<file path="src/rtl/alu_share_arbiter.sv">
// Round-robin arbiter sharing one ALU/ALU_Control pair between two requesters.
// Captures the granted operation, holds ALU inputs for LAT cycles, returns the registered result.
module alu_share_arbiter #(
    parameter int WIDTH = 64,
    parameter int LAT   = 1
) (
    input  logic               clk,
    input  logic               reset,
    input  logic [1:0]         req_valid,
    output logic [1:0]         req_ready,
    input  logic [3:0]         req_aluop,
    input  logic [7:0]         req_funct,
    input  logic [2*WIDTH-1:0] req_a,
    input  logic [2*WIDTH-1:0] req_b,
    output logic [1:0]         alu_aluop,
    output logic [3:0]         alu_funct,
    output logic [WIDTH-1:0]   alu_a,
    output logic [WIDTH-1:0]   alu_b,
    input  logic [WIDTH-1:0]   alu_result,
    input  logic               alu_zero,
    output logic [1:0]         rsp_valid,
    input  logic [1:0]         rsp_ready,
    output logic [WIDTH-1:0]   rsp_result,
    output logic               rsp_zero
);

    localparam int CW = (LAT > 1) ? $clog2(LAT) : 1;

    typedef enum logic [1:0] {IDLE, EXEC, RESP} state_t;

    state_t           state_q, state_d;
    logic             last_q, last_d;
    logic             owner_q, owner_d;
    logic [CW-1:0]    cnt_q, cnt_d;
    logic [1:0]       aluop_q, aluop_d;
    logic [3:0]       funct_q, funct_d;
    logic [WIDTH-1:0] a_q, a_d;
    logic [WIDTH-1:0] b_q, b_d;
    logic [WIDTH-1:0] result_q, result_d;
    logic             zero_q, zero_d;

    logic [1:0] grant;
    logic       grant_idx;
    logic       accept;

    // Contested grant goes to the requester that did not win last time.
    always_comb begin
        grant = '0;
        case (req_valid)
            2'b01:   grant = 2'b01;
            2'b10:   grant = 2'b10;
            2'b11:   grant = last_q ? 2'b01 : 2'b10;
            default: grant = '0;
        endcase
    end

    assign req_ready = (state_q == IDLE && !reset) ? grant : '0;
    assign grant_idx = grant[1];
    assign accept    = |(req_valid & req_ready);

    always_comb begin
        state_d  = state_q;
        last_d   = last_q;
        owner_d  = owner_q;
        cnt_d    = cnt_q;
        aluop_d  = aluop_q;
        funct_d  = funct_q;
        a_d      = a_q;
        b_d      = b_q;
        result_d = result_q;
        zero_d   = zero_q;
        case (state_q)
            IDLE: begin
                if (accept) begin
                    aluop_d = grant_idx ? req_aluop[3:2] : req_aluop[1:0];
                    funct_d = grant_idx ? req_funct[7:4] : req_funct[3:0];
                    a_d     = grant_idx ? req_a[2*WIDTH-1:WIDTH] : req_a[WIDTH-1:0];
                    b_d     = grant_idx ? req_b[2*WIDTH-1:WIDTH] : req_b[WIDTH-1:0];
                    owner_d = grant_idx;
                    last_d  = grant_idx;
                    cnt_d   = '0;
                    state_d = EXEC;
                end
            end
            EXEC: begin
                cnt_d = cnt_q + 1'b1;
                if (cnt_q == CW'(LAT - 1)) begin
                    result_d = alu_result;
                    zero_d   = alu_zero;
                    state_d  = RESP;
                end
            end
            RESP: begin
                if (rsp_ready[owner_q]) state_d = IDLE;
            end
            default: state_d = IDLE;
        endcase
    end

    always_ff @(posedge clk or posedge reset) begin
        if (reset) begin
            state_q  <= IDLE;
            last_q   <= 1'b1;
            owner_q  <= 1'b0;
            cnt_q    <= '0;
            aluop_q  <= '0;
            funct_q  <= '0;
            a_q      <= '0;
            b_q      <= '0;
            result_q <= '0;
            zero_q   <= 1'b0;
        end else begin
            state_q  <= state_d;
            last_q   <= last_d;
            owner_q  <= owner_d;
            cnt_q    <= cnt_d;
            aluop_q  <= aluop_d;
            funct_q  <= funct_d;
            a_q      <= a_d;
            b_q      <= b_d;
            result_q <= result_d;
            zero_q   <= zero_d;
        end
    end

    assign alu_aluop  = aluop_q;
    assign alu_funct  = funct_q;
    assign alu_a      = a_q;
    assign alu_b      = b_q;
    assign rsp_valid  = (state_q == RESP) ? (owner_q ? 2'b10 : 2'b01) : 2'b00;
    assign rsp_result = result_q;
    assign rsp_zero   = zero_q;

endmodule

</file>
<file path="config.mk">
export PLATFORM = asap7
export DESIGN_NAME = alu_share_arbiter
export DESIGN_NICKNAME = d
export VERILOG_FILES = /design/src/rtl/alu_share_arbiter.sv
export SDC_FILE = /design/constraint.sdc
export NUM_CORES = 1
export LEC_CHECK = 0
export BUFFER_PORTS_ARGS = -buffer_cell BUFx4_ASAP7_75t_R
export CAP_MARGIN = 40
export CORE_UTILIZATION = 40
export CORNER = BC
export CTS_CLUSTER_SIZE = 25
export DETAILED_ROUTE_END_ITERATION = 10
export PLACE_DENSITY = 0.7
export SLEW_MARGIN = 20
export SYNTH_ARGS = -nofsm -noshare
export SYNTH_HDL_FRONTEND = slang
export SYNTH_SLANG_ARGS = --single-unit
</file>
<file path="constraint.sdc">
# times in ps, capacitances in fF
create_clock -name clk -period 3330 [get_ports clk]
set_input_delay 999 -clock clk [delete_from_list [all_inputs] [get_ports clk]]
set_output_delay 999 -clock clk [all_outputs]
set_load 1 [all_outputs]
</file>
Yosys cells after proc, flatten, opt, wreduce, memory -nomap -nowiden
Index checks and enable logic that the tools add are counted.
{"block": "classes", "bitwise": 2, "magnitude_cmp": 1, "muxes": 17, "reduce_logical": 9, "n_addsub": 1, "eq_ne": 8}
{"op": "64-bit 2-to-1 mux", "count": 2}
{"op": "2-bit 2-to-1 mux", "count": 8}
{"op": "2-bit one-hot mux with 3 select lines", "count": 2}
{"op": "2-bit == test (second input constant)", "count": 3}
{"op": "2-bit != test (second input constant)", "count": 3}
{"op": "2-bit AND reduction", "count": 3}
{"op": "2-bit by 1-bit == test with 1-bit output (second input constant)", "count": 2}
{"op": "4-bit 2-to-1 mux", "count": 1}
{"op": "1-bit 2-to-1 mux", "count": 3}
{"op": "3-bit AND reduction", "count": 1}
{"op": "2-bit AND", "count": 1}
{"op": "2-bit logical NOT", "count": 1}
{"op": "1-bit by 2-bit < comparator with 1-bit output (second input constant)", "count": 1}
{"op": "1-bit one-hot mux with 2 select lines", "count": 1}
{"op": "2-bit nonzero test", "count": 1}
{"op": "2-bit OR reduction", "count": 1}
{"op": "1-bit adder (second input constant)", "count": 1}
{"op": "1-bit logical AND", "count": 1}
{"op": "1-bit logical NOT", "count": 1}
{"op": "1-bit inverter", "count": 1}
{"block": "totals", "regBits": 204, "word_cells": 48, "out_inout_bits": 203}

Logic depth before layout (Yosys ltp)
Gate-level depths: netlist of run 1.
{"block": "depth", "ltp_word": 7, "depth_mapped": 8, "depth_no_buf": 4}

Worst setup path before layout of run 1
No wires, ideal clock.
{"block": "synth_path", "path_kind": "input to output", "start": "input port reset", "end": "output port req_ready[0]", "t_arrival_ps": 1505.4, "path_stages": 3, "setup_slack_ps": 825.6, "path_cell_list": "INVx1 AND3x1 AND3x1"}
{"block": "synth_between", "elab_chain_len": 3}
{"item": "start, declared", "line_no": "8", "text": "input logic reset,"}
{"item": "1-bit logical NOT (no line)"}
{"item": "1-bit logical AND", "line_no": "57", "text": "assign req_ready = (state_q == IDLE && !reset) ? grant : '0;"}
{"item": "2-bit 2-to-1 mux", "line_no": "57"}
{"item": "end, declared", "line_no": "10", "text": "output logic [1:0] req_ready,"}
Every way passes these cells.

Worst setup path after layout of run 1
{"block": "layout_path", "start": "input port req_valid[1]", "end": "output port req_ready[1]"}
{"block": "layout_between", "elab_chain_len": 3, "word_cells_on_any_way": 5}
{"item": "start, declared", "line_no": "9", "text": "input logic [1:0] req_valid,"}
{"item": "2-bit == test or 2-bit by 1-bit == test with 1-bit output (tied branches)", "line_no": "49", "text": "case (req_valid)"}
{"item": "2-bit one-hot mux with 3 select lines *", "line_no": "49"}
{"item": "2-bit 2-to-1 mux *", "line_no": "57"}
Every way passes the cells marked *; elsewhere a longest branch is shown, timed or not.

==> results of run 1 <==
final cells by class:
type / instances / area (um^2)
tie cells: 204 / 8.92
clock buffers: 41 / 6.40
inverters: 206 / 9.05
multi-input cells: 556 / 59.7
repair buffers: 555 / 58.1
fillers: 1986 / 156
well taps: 144 / 4.20
flip-flops and latches: 204 / 77.3
metal layers:
metal	global-route usage	vias up
M7	0	-
M6	0	2
M5	0.0679	4
M4	0.0745	388
M3	0.195	1140
M2	0.245	6630
M1	-	4691
registers in the layout (all words and copies together) (netlist names):
register and cells:
rsp_result 64, alu_aluop 2, rsp_zero 1, cnt_q 1
owner_q 1, alu_a 64, alu_funct 4, state_q 2
last_q 1, alu_b 64
Yosys cell counts:
master | number | share of area
OR4x1 | 1 | 0.00067
AND3x1 | 5 | 0.0029
INVx2 | 1 | 0.00038
OR3x2 | 1 | 0.00067
OA21x2 | 199 | 0.13
DFFASRHQNx1 | 204 | 0.50
NOR2x2 | 2 | 0.0019
TIEHIx1 | 1 | 0.00029
BUFx3 | 11 | 0.0063
BUFx4f | 1 | 0.00076
INVx1 | 205 | 0.058
OR3x1 | 3 | 0.0017
AND2x2 | 136 | 0.078
NOR2x1 | 1 | 0.00057
BUFx12f | 1 | 0.0017
AO21x1 | 3 | 0.0017
NAND2x1 | 69 | 0.039
BUFx6f | 8 | 0.0076
BUFx2 | 67 | 0.032
AO221x1 | 134 | 0.13
OAI22x1 | 2 | 0.0019
logic make-up (layout without fill, tap and decap cells):
group	Yosys count	in the layout
other	1	204
AO/OA/AOI/OAI	338	338
AND/OR/NAND/NOR	218	218
flip-flops	204	204
buffers and inverters	294	802
through the flow:
stage                     utilization  power (uW)
final                           0.589         542
after CTS                       0.588         544
after global routing            0.589         561
after global placement          0.566         458
after detailed placement        0.571         463
after floorplan                     -         351
power by group through the flow:
stage / Clock [uW] / Sequential, uW / Combinational, uW
after floorplan: 0 / 190 / 161
after global placement: 0 / 190 / 268
after detailed placement: 0 / 190 / 272
after CTS: 82.2 / 188 / 274
after global routing: 85.5 / 190 / 285
final: 81.1 / 188 / 272
worst paths after layout:
| check | start | slack, ps | depth (start not counted) | endpoint |
|---|---|---|---|---|
| max | req_valid[1] | 1161 | 5 | req_ready[1] |
| min | owner_q$_DFFE_PP0P_ | 44 | 1 | owner_q$_DFFE_PP0P_ |
| max reg2reg | state_q[0]$_DFFE_PP0P_ | 2978 | 6 | alu_a[20]$_DFFE_PP0P_ |
| min reg2reg | owner_q$_DFFE_PP0P_ | 44 | 1 | owner_q$_DFFE_PP0P_ |
| max in group asynchronous | reset | 2253 | 4 | alu_a[57]$_DFFE_PP0P_ |
| min in group asynchronous | reset | 945 | 2 | alu_b[47]$_DFFE_PP0P_ |
placed cells by master (no fill, tap or decap), types with 2 or more instances in the layout:
master / synthesis / routed
BUFx2: 67 / 6
AO21x1: 3 / 2
TIEHIx1: 1 / 204
OAI22x1: 2 / 2
INVx1: 205 / 204
BUFx3: 11 / 6
OR3x1: 3 / 2
BUFx8: 0 / 31
AO221x1: 134 / 134
OA21x2: 199 / 199
BUFx4: 0 / 544
NOR2x2: 2 / 2
NAND2x1: 69 / 68
DFFASRHQNx1: 204 / 204
AND2x2: 136 / 136
BUFx16f: 0 / 7
AND3x1: 5 / 5
worst max-delay path: cells and delay by family:
family	cells	cell delay [ps]
simple gates	1	17
compound gates	1	51
buf+inv	3	95
==> flow_metrics.tcl, run 1 <==
set metrics [dict create \
    start_kind "input pin" \
    routedLengthm2_mm 1.42 \
    hp-class "reg -> reg" \
    crit_arrival_ps 1170 \
    power_leakage_uw 0.121 \
    nets 2091 \
    hold_ws_ps 43.7 \
    synth_xor_area_frac 0 \
    hold_viol 0 \
    switching_share 0.300 \
    design_area_um2 224 \
    combPwrFrac 0.503 \
    die_width_um 21.6 \
    grt_max_degree 138 \
    fin_tns_setup_ps 0 \
    critical_path_required_ps 2331 \
    path_common_cell "BUFx4" \
    cts.root.buffer_cell "BUFx4" \
    place_area_um2 217 \
    initial_core_util 0.404 \
    status "completed" \
    drt_iter0_drc 420 \
    grt_usage 0.116 \
    switchingPower_uw 162 \
    cts.sinks 204 \
    drv_cap 0 \
    grt_pass1_vias 12200 \
    portBuffers 541 \
    seqPwrFrac 0.347 \
    max_stage_delay_ps 58 \
    maxSlewHeadroom 0.164 \
    h-tree-depth 1 \
    synth-adder-area-share 0 \
    grt_pass1_wl_mm 6.82 \
    final-setup-viol-count 0 \
    skew_ps 4.45 \
    first_pass_iters 6 \
    grt-ovfl-total 0 \
    die_area_um2 466 \
    max-vdd-ir-drop_uv 539 \
    synthDistinctLibCells 21 \
    end_kind "primary output" \
    finalCriticalPeriod_ps 2169 \
    place_congestion 0.571 \
    rsz0062_at_grt "false" \
    synth_comb_area_leader "compound AO/OA/AOI/OAI gates" \
    critPathMaxFanout 137 \
    path_class "in -> out" \
    synth-compound-area-share 0.263 \
    p_int_uw 379 \
    via_count 12900 \
    postSynthAreaPerCell_um2 0.145 \
    cts_tree "done" \
    drive_gt1_frac 0.532 \
    route.m4.wl_um 858 \
    wl_per_cell_um 2.41 \
    synth_seq_cells 204 \
    hold_buffers 0 \
    cts_setup_buffers 0 \
    place_ws_ps 1140 \
    n_antenna_cell 0 \
    syn_inst 1055 \
    layout.cells.non_filler 1910 \
    num_rows 72 \
    power_density_nw_per_um2 2420 \
    worst_path_max_delay_cell "BUFx4" \
    finalCritPeriodShare 0.651 \
    syn-cell-area_um2 153 \
    worstMarginPinSlew_ps 268 \
    slew_viol_final 0 \
    m3_length_mm 1.83 \
    ant_nets 0 \
    clock_latency_ps 71 \
    crit_chain "BUFx4 -> INVx1 -> AO21x2 -> NOR2x1 -> BUFx4" \
    clock.fmax_mhz 461 \
    ys_seq_area_frac 0.504 \
    io_pins 542 \
    cts.clk_slew.worst_paths_ps 12 \
    cts_buffer_depth 3 \
    dp_hpwl_mm 3.52 \
    clockPowerShare 0.150 \
    core-area_um2 380 \
    die_y_um 21.6 \
    drc 0 \
    setup_slack_ps 1161 \
    yosys_warnings 1 \
    synthSimpleGateAreaFrac 0.125 \
    post_cts_resize_count 0 \
    wl_mm 4.60 \
    area.growth.synth_to_final_pct 45.9 \
    cts_buffers 25 \
    via_per_inst 6.73 \
    dp.cells 1868 \
]
Power figures use the tool's default switching activity.
==> run 2, diff against run 1 <==
- ABC_AREA: not set -> 1
- PLACE_DENSITY: 0.7 -> 0.68
- clock period: 3330 -> 2230 ps (I/O delays scaled with it)
==> run 2 against run 1 <==
Against the previous run:
- via count rose by 9.4%
- clock skew grew 4.3 ps
- die area increased by 18%
- synthesized cell count increased by 38%
- count of clock-buffer cells in the layout decreased by 25
- final area is 13% higher
- routed wire length rose by 5.2%
- total power increased by 47%
- critical path depth grew 2
- first-iteration DRC count fell by 54%
- largest power group unchanged
==> flow_metrics.tcl, run 2 <==
set metrics [dict create \
    fin_util 0.554 \
    ys.flop_type "DFFASRHQNx1" \
    fin_tns_setup_ps 0 \
    ys_top_cells_by_area "DFFASRHQNx1, NAND2x1, NAND2x2" \
    route.m4.wl_um 705 \
    critPathLaunch "req_valid[1]" \
    grt_usage 0.104 \
    hold_ws_ps 47.7 \
    routedLengthm2_mm 1.73 \
    die_y_um 23.4 \
    final_cell_mix "NAND2x1, BUFx4, INVx1" \
    critical_path_required_ps 1561 \
    cts_setup_buffers 0 \
    grt_pass1_wl_mm 7.39 \
    finalCriticalPeriod_ps 1455 \
    rsz0062_at_grt "false" \
    nets 2492 \
    die_width_um 23.4 \
    crit_arrival_ps 786 \
    cp-endpoint "req_ready[1]" \
    rr_worst_depth 9 \
    h-tree-depth 1 \
    ys_seq_area_frac 0.420 \
    finalCritPeriodShare 0.653 \
    core-area_um2 456 \
    yosysMostFrequentCell "NAND2x1" \
    reg2reg_from "last_q$_DFFE_PP1P_" \
    yosys_warnings 1 \
    start_kind "input pin" \
    via_per_inst 6.07 \
    critPathMaxFanout 31 \
    worstMarginPinSlew_ps 238 \
    drv_cap 0 \
    reg2reg_to "alu_a[32]$_DFFE_PP0P_" \
    dp_hpwl_mm 3.81 \
    place_area_um2 247 \
    clock.fmax_mhz 687 \
    drive_gt1_frac 0.302 \
    slew_viol_final 0 \
    n_antenna_cell 0 \
    portBuffers 541 \
    place_congestion 0.579 \
    cts_buffers 13 \
    design_area_um2 253 \
    cts.sinks 204 \
    ant_nets 0 \
    wl_mm 4.84 \
    syn_inst 1453 \
    grt_max_degree 82 \
    area.growth.synth_to_final_pct 37.3 \
    syn-cell-area_um2 184 \
    io_pins 542 \
    skew_ps 8.76 \
    hold_viol 0 \
    mostFrequentLayoutCell "NAND2x1" \
    first_pass_iters 4 \
    synthArstFlopShare 1.00 \
    drc 0 \
    drt_iter0_drc 192 \
    wl_per_cell_um 2.09 \
    maxSlewHeadroom 0.258 \
    dp.cells 2295 \
    final-setup-viol-count 0 \
    synthDistinctLibCells 18 \
    end_kind "primary output" \
    status "completed" \
    grt-ovfl-total 0 \
    synth.top_cell.area_share 0.420 \
    r2r_slack_ps 1819 \
    synth_top_area_cell "DFFASRHQNx1" \
    post_cts_resize_count 0 \
    via_count 14100 \
    grt_pass1_vias 13200 \
    worstHoldStart "rsp_result[23]$_DFFE_PP0P_" \
    num_rows 79 \
    die_area_um2 550 \
    cts.root.buffer_cell "BUFx8" \
    postSynthAreaPerCell_um2 0.127 \
    netlist_top_cells_count "NAND2x1, INVx1, DFFASRHQNx1, AND3x1, AO21x1" \
    cts_buffer_depth 3 \
    m3_length_mm 2.03 \
    power_density_nw_per_um2 3150 \
    hold_buffers 0 \
    max-vdd-ir-drop_uv 1370 \
    layout.cells.non_filler 2318 \
    cts.clk_slew.worst_paths_ps 17 \
    hp-class "reg -> reg" \
    cts_tree "done" \
    synth_seq_cells 204 \
    clock_latency_ps 66 \
    path_class "in -> out" \
    power_leakage_uw 0.145 \
    initial_core_util 0.403 \
]
==> run 2: cell types whose count changed after synthesis, sizes merged, moves of 63 or more <==
cell | before | now
NAND2 | 69 | 809
OA21 | 199 | 0
AND2 | 136 | 0
AO221 | 134 | 0
AO21 | 3 | 68
AND3 | 5 | 68
==> run 2: how the worst min path moves through the flow <==
stage,to,slack (ps),cells past startpoint
after global placement,rsp_result[33]$_DFFE_PP0P_,48,2
after global routing,rsp_result[27]$_DFFE_PP0P_,50,2
final,rsp_result[23]$_DFFE_PP0P_,48,2
after floorplan,rsp_result[63]$_DFFE_PP0P_,49,2
after CTS,rsp_result[41]$_DFFE_PP0P_,48,2
after detailed placement,rsp_result[32]$_DFFE_PP0P_,48,2
==> run 2: kinds of logic after synthesis <==
| logic type | Yosys count | synth area share |
|---|---|---|
| and+or+nand+nor | 884 | 0.441 |
| buffers and inverters | 290 | 0.102 |
| AOI/OAI and AO/OA | 74 | 0.0361 |
| DFF | 204 | 0.420 |
| other | 1 | 0.000238 |
==> run 2: critical path: stages <==
cell     delay [ps]
BUFx4            18
INVx1            12
AOI21x1          10
BUFx6f           22
NAND2x1          18
INVx1            12
BUFx4            21
==> run 2: power by group <==
part | internal, uW | leakage [uW] | total, uW | switching [uW]
Combinational | 217 | 0.118 | 444 | 227
Sequential | 224 | 0.0230 | 244 | 20.3
Clock | 55.6 | 0.00471 | 108 | 52.4
Total | 496 | 0.145 | 796 | 300
==> run 2: routing by layer <==
| metal | share of wire | up-vias | GRT usage |
|---|---|---|---|
| M3 | 0.42 | 963 | 0.182 |
| M4 | 0.15 | 333 | 0.0614 |
| M2 | 0.36 | 7347 | 0.231 |
| M1 | - | 5417 | - |
| M7 | 0 | - | 0 |
| M6 | 0 | 0 | 0 |
| M5 | 0.077 | 0 | 0.0473 |
==> run 2: per-stage QoR <==
| step | total power (uW) | setup WS [ps] |
|---|---|---|
| after floorplan | 536 | 378 |
| after global placement | 686 | 739 |
| after detailed placement | 690 | 772 |
| after CTS | 799 | 772 |
| after global routing | 825 | 766 |
| final | 796 | 775 |
==> run 2: area by class of cell <==
class,count,area (um^2)
Tie cell,204,8.92
Clock buffer,16,4.27
Clock inverter,6,0.612
Fill cell,2525,204
Inverter,208,9.16
Tap cell,158,4.61
Multi-Input combinational cell,958,87.9
Timing Repair Buffer,564,59.8
Sequential cell,204,77.3
==> run 3, diff against run 2 <==
- clock period: 2230 -> 1509 ps (I/O delays scaled with it)
==> run 3 against run 2 <==
Against the previous run:
- flip-flop and latch count unchanged
- register-to-register slack worse by 660 ps
- sequential power up 48%
- count of clock-buffer cells in the layout down 1
- utilization up 0.16 points
- critical endpoint unchanged
- final area up 0.29%
- largest cell class unchanged
- first-iteration DRC count up 7.8%
- sequential share of layout area down 0.088 points
- largest power group unchanged
- worst hold slack better by 0.29 ps
==> flow_metrics.tcl, run 3 (synthesized netlist as in run 2, its figures left out) <==
set metrics [dict create \
    status "completed" \
    dp_hpwl_mm 3.80 \
    via_per_inst 6.07 \
    num_rows 79 \
    wl_mm 4.83 \
    core-area_um2 456 \
    nets 2496 \
    maxSlewHeadroom 0.419 \
    mostFrequentLayoutCell "NAND2x1" \
    grt_pass1_wl_mm 7.47 \
    worstMarginPinSlew_ps 186 \
    grt_usage 0.105 \
    slew_viol_final 0 \
    drive_gt1_frac 0.303 \
    combPwrFrac 0.561 \
    worstHoldStart "rsp_result[47]$_DFFE_PP0P_" \
    place_area_um2 248 \
    cts_buffer_depth 3 \
    hold_viol 0 \
    cts_setup_buffers 0 \
    first_pass_iters 4 \
    portBuffers 541 \
    grt_max_degree 77 \
    max-vdd-ir-drop_uv 2370 \
    switching_share 0.376 \
    power_leakage_uw 0.147 \
    post_cts_resize_count 0 \
    reg2reg_from "last_q$_DFFE_PP1P_" \
    crit_arrival_ps 586 \
    cts_tree "done" \
    initial_core_util 0.403 \
    path_class "in -> out" \
    hold_buffers 0 \
    drt_iter0_drc 207 \
    fin_tns_setup_ps 0 \
    cts.root.buffer_cell "BUFx8" \
    n_fill_cell 2484 \
    hold_depth 2 \
    finalCritPeriodShare 0.689 \
    cts.clk_slew.worst_paths_ps 15 \
    io_pins 542 \
    wl_per_cell_um 2.08 \
    grt_pass1_vias 13500 \
    hp-class "reg -> reg" \
    clock.fmax_mhz 962 \
    die_width_um 23.4 \
    cts.sinks 204 \
    clock_latency_ps 63 \
    place_congestion 0.572 \
    area.growth.synth_to_final_pct 37.7 \
    switchingPower_uw 441 \
    critPathMaxFanout 41 \
    clockPowerShare 0.131 \
    rsz0062_at_grt "false" \
    drv_cap 0 \
    grt-ovfl-total 0 \
    final-setup-viol-count 0 \
    die_y_um 23.4 \
    skew_ps 6.27 \
    rr_worst_depth 9 \
    final_cell_mix "NAND2x1, BUFx4, INVx1" \
    end_kind "primary output" \
    start_kind "input pin" \
    seqPwrFrac 0.308 \
    via_count 14100 \
    finalCriticalPeriod_ps 1039 \
    n_antenna_cell 0 \
    power_density_nw_per_um2 4630 \
    die_area_um2 550 \
    h-tree-depth 1 \
    critPathLaunch "req_valid[1]" \
    ant_nets 0 \
    critical_path_required_ps 1056 \
    p_int_uw 732 \
    cts_buffers 13 \
    design_area_um2 253 \
    drc 0 \
]
run 3: through the flow:
stage / instances / setup WS [ps] / utilization / total power (uW) / hold WS, ps
detailed placement: 2298 / 474 / 0.544 / 1020 / 47.7
global placement: 2286 / 453 / 0.536 / 1010 / 47.6
floorplan: 1656 / 89.5 / - / 792 / 48.8
global route: 2320 / 459 / 0.555 / 1220 / 49.5
CTS: 2318 / 474 / 0.554 / 1180 / 48.1
finish: 2320 / 470 / 0.555 / 1170 / 48.0
run 3: layout make-up:
| cell class | count | area [um^2] | area share |
|---|---|---|---|
| multi-input combinational | 958 | 87.9 | 0.347 |
| sequential | 204 | 77.3 | 0.305 |
| timing repair buffer | 568 | 60.8 | 0.240 |
| inverter | 208 | 9.16 | 0.0361 |
| tie | 204 | 8.92 | 0.0352 |
| tap | 158 | 4.61 | 0.0182 |
| clock buffer | 15 | 4.14 | 0.0163 |
| clock inverter | 5 | 0.452 | 0.00178 |
run 3: power by group through the flow:
stage	sequential [uW]	clock, uW	combinational [uW]
floorplan	366	0	427
global placement	366	0	648
detailed placement	366	0	655
CTS	362	156	659
global route	365	162	691
finish	361	154	658
run 3: worst paths after layout:
check | to | slack, ps
setup / recovery | req_ready[1] | 470
hold / removal | rsp_result[47]$_DFFE_PP0P_ | 48
setup reg to reg | alu_a[28]$_DFFE_PP0P_ | 1156
hold reg to reg | rsp_result[47]$_DFFE_PP0P_ | 48
max in group asynchronous | alu_a[50]$_DFFE_PP0P_ | 878
min in group asynchronous | alu_a[27]$_DFFE_PP0P_ | 393
run 3: worst max-delay path, cell delays in order:
cell and delay (ps):
BUFx4 18, INVx1 12, AOI21x1 10, BUFx6f 31, NAND2x1 19, INVx1 13, BUFx4 21
run 3: metal layers:
metal | routed length, um | vias to the layer above | global-route usage
M1 | - | 5423 | -
M2 | 1680 | 7301 | 0.234
M3 | 1970 | 1017 | 0.178
M4 | 757 | 336 | 0.0620
M5 | 422 | 4 | 0.0517
M6 | 0 | 0 | 0
M7 | 0 | - | 0
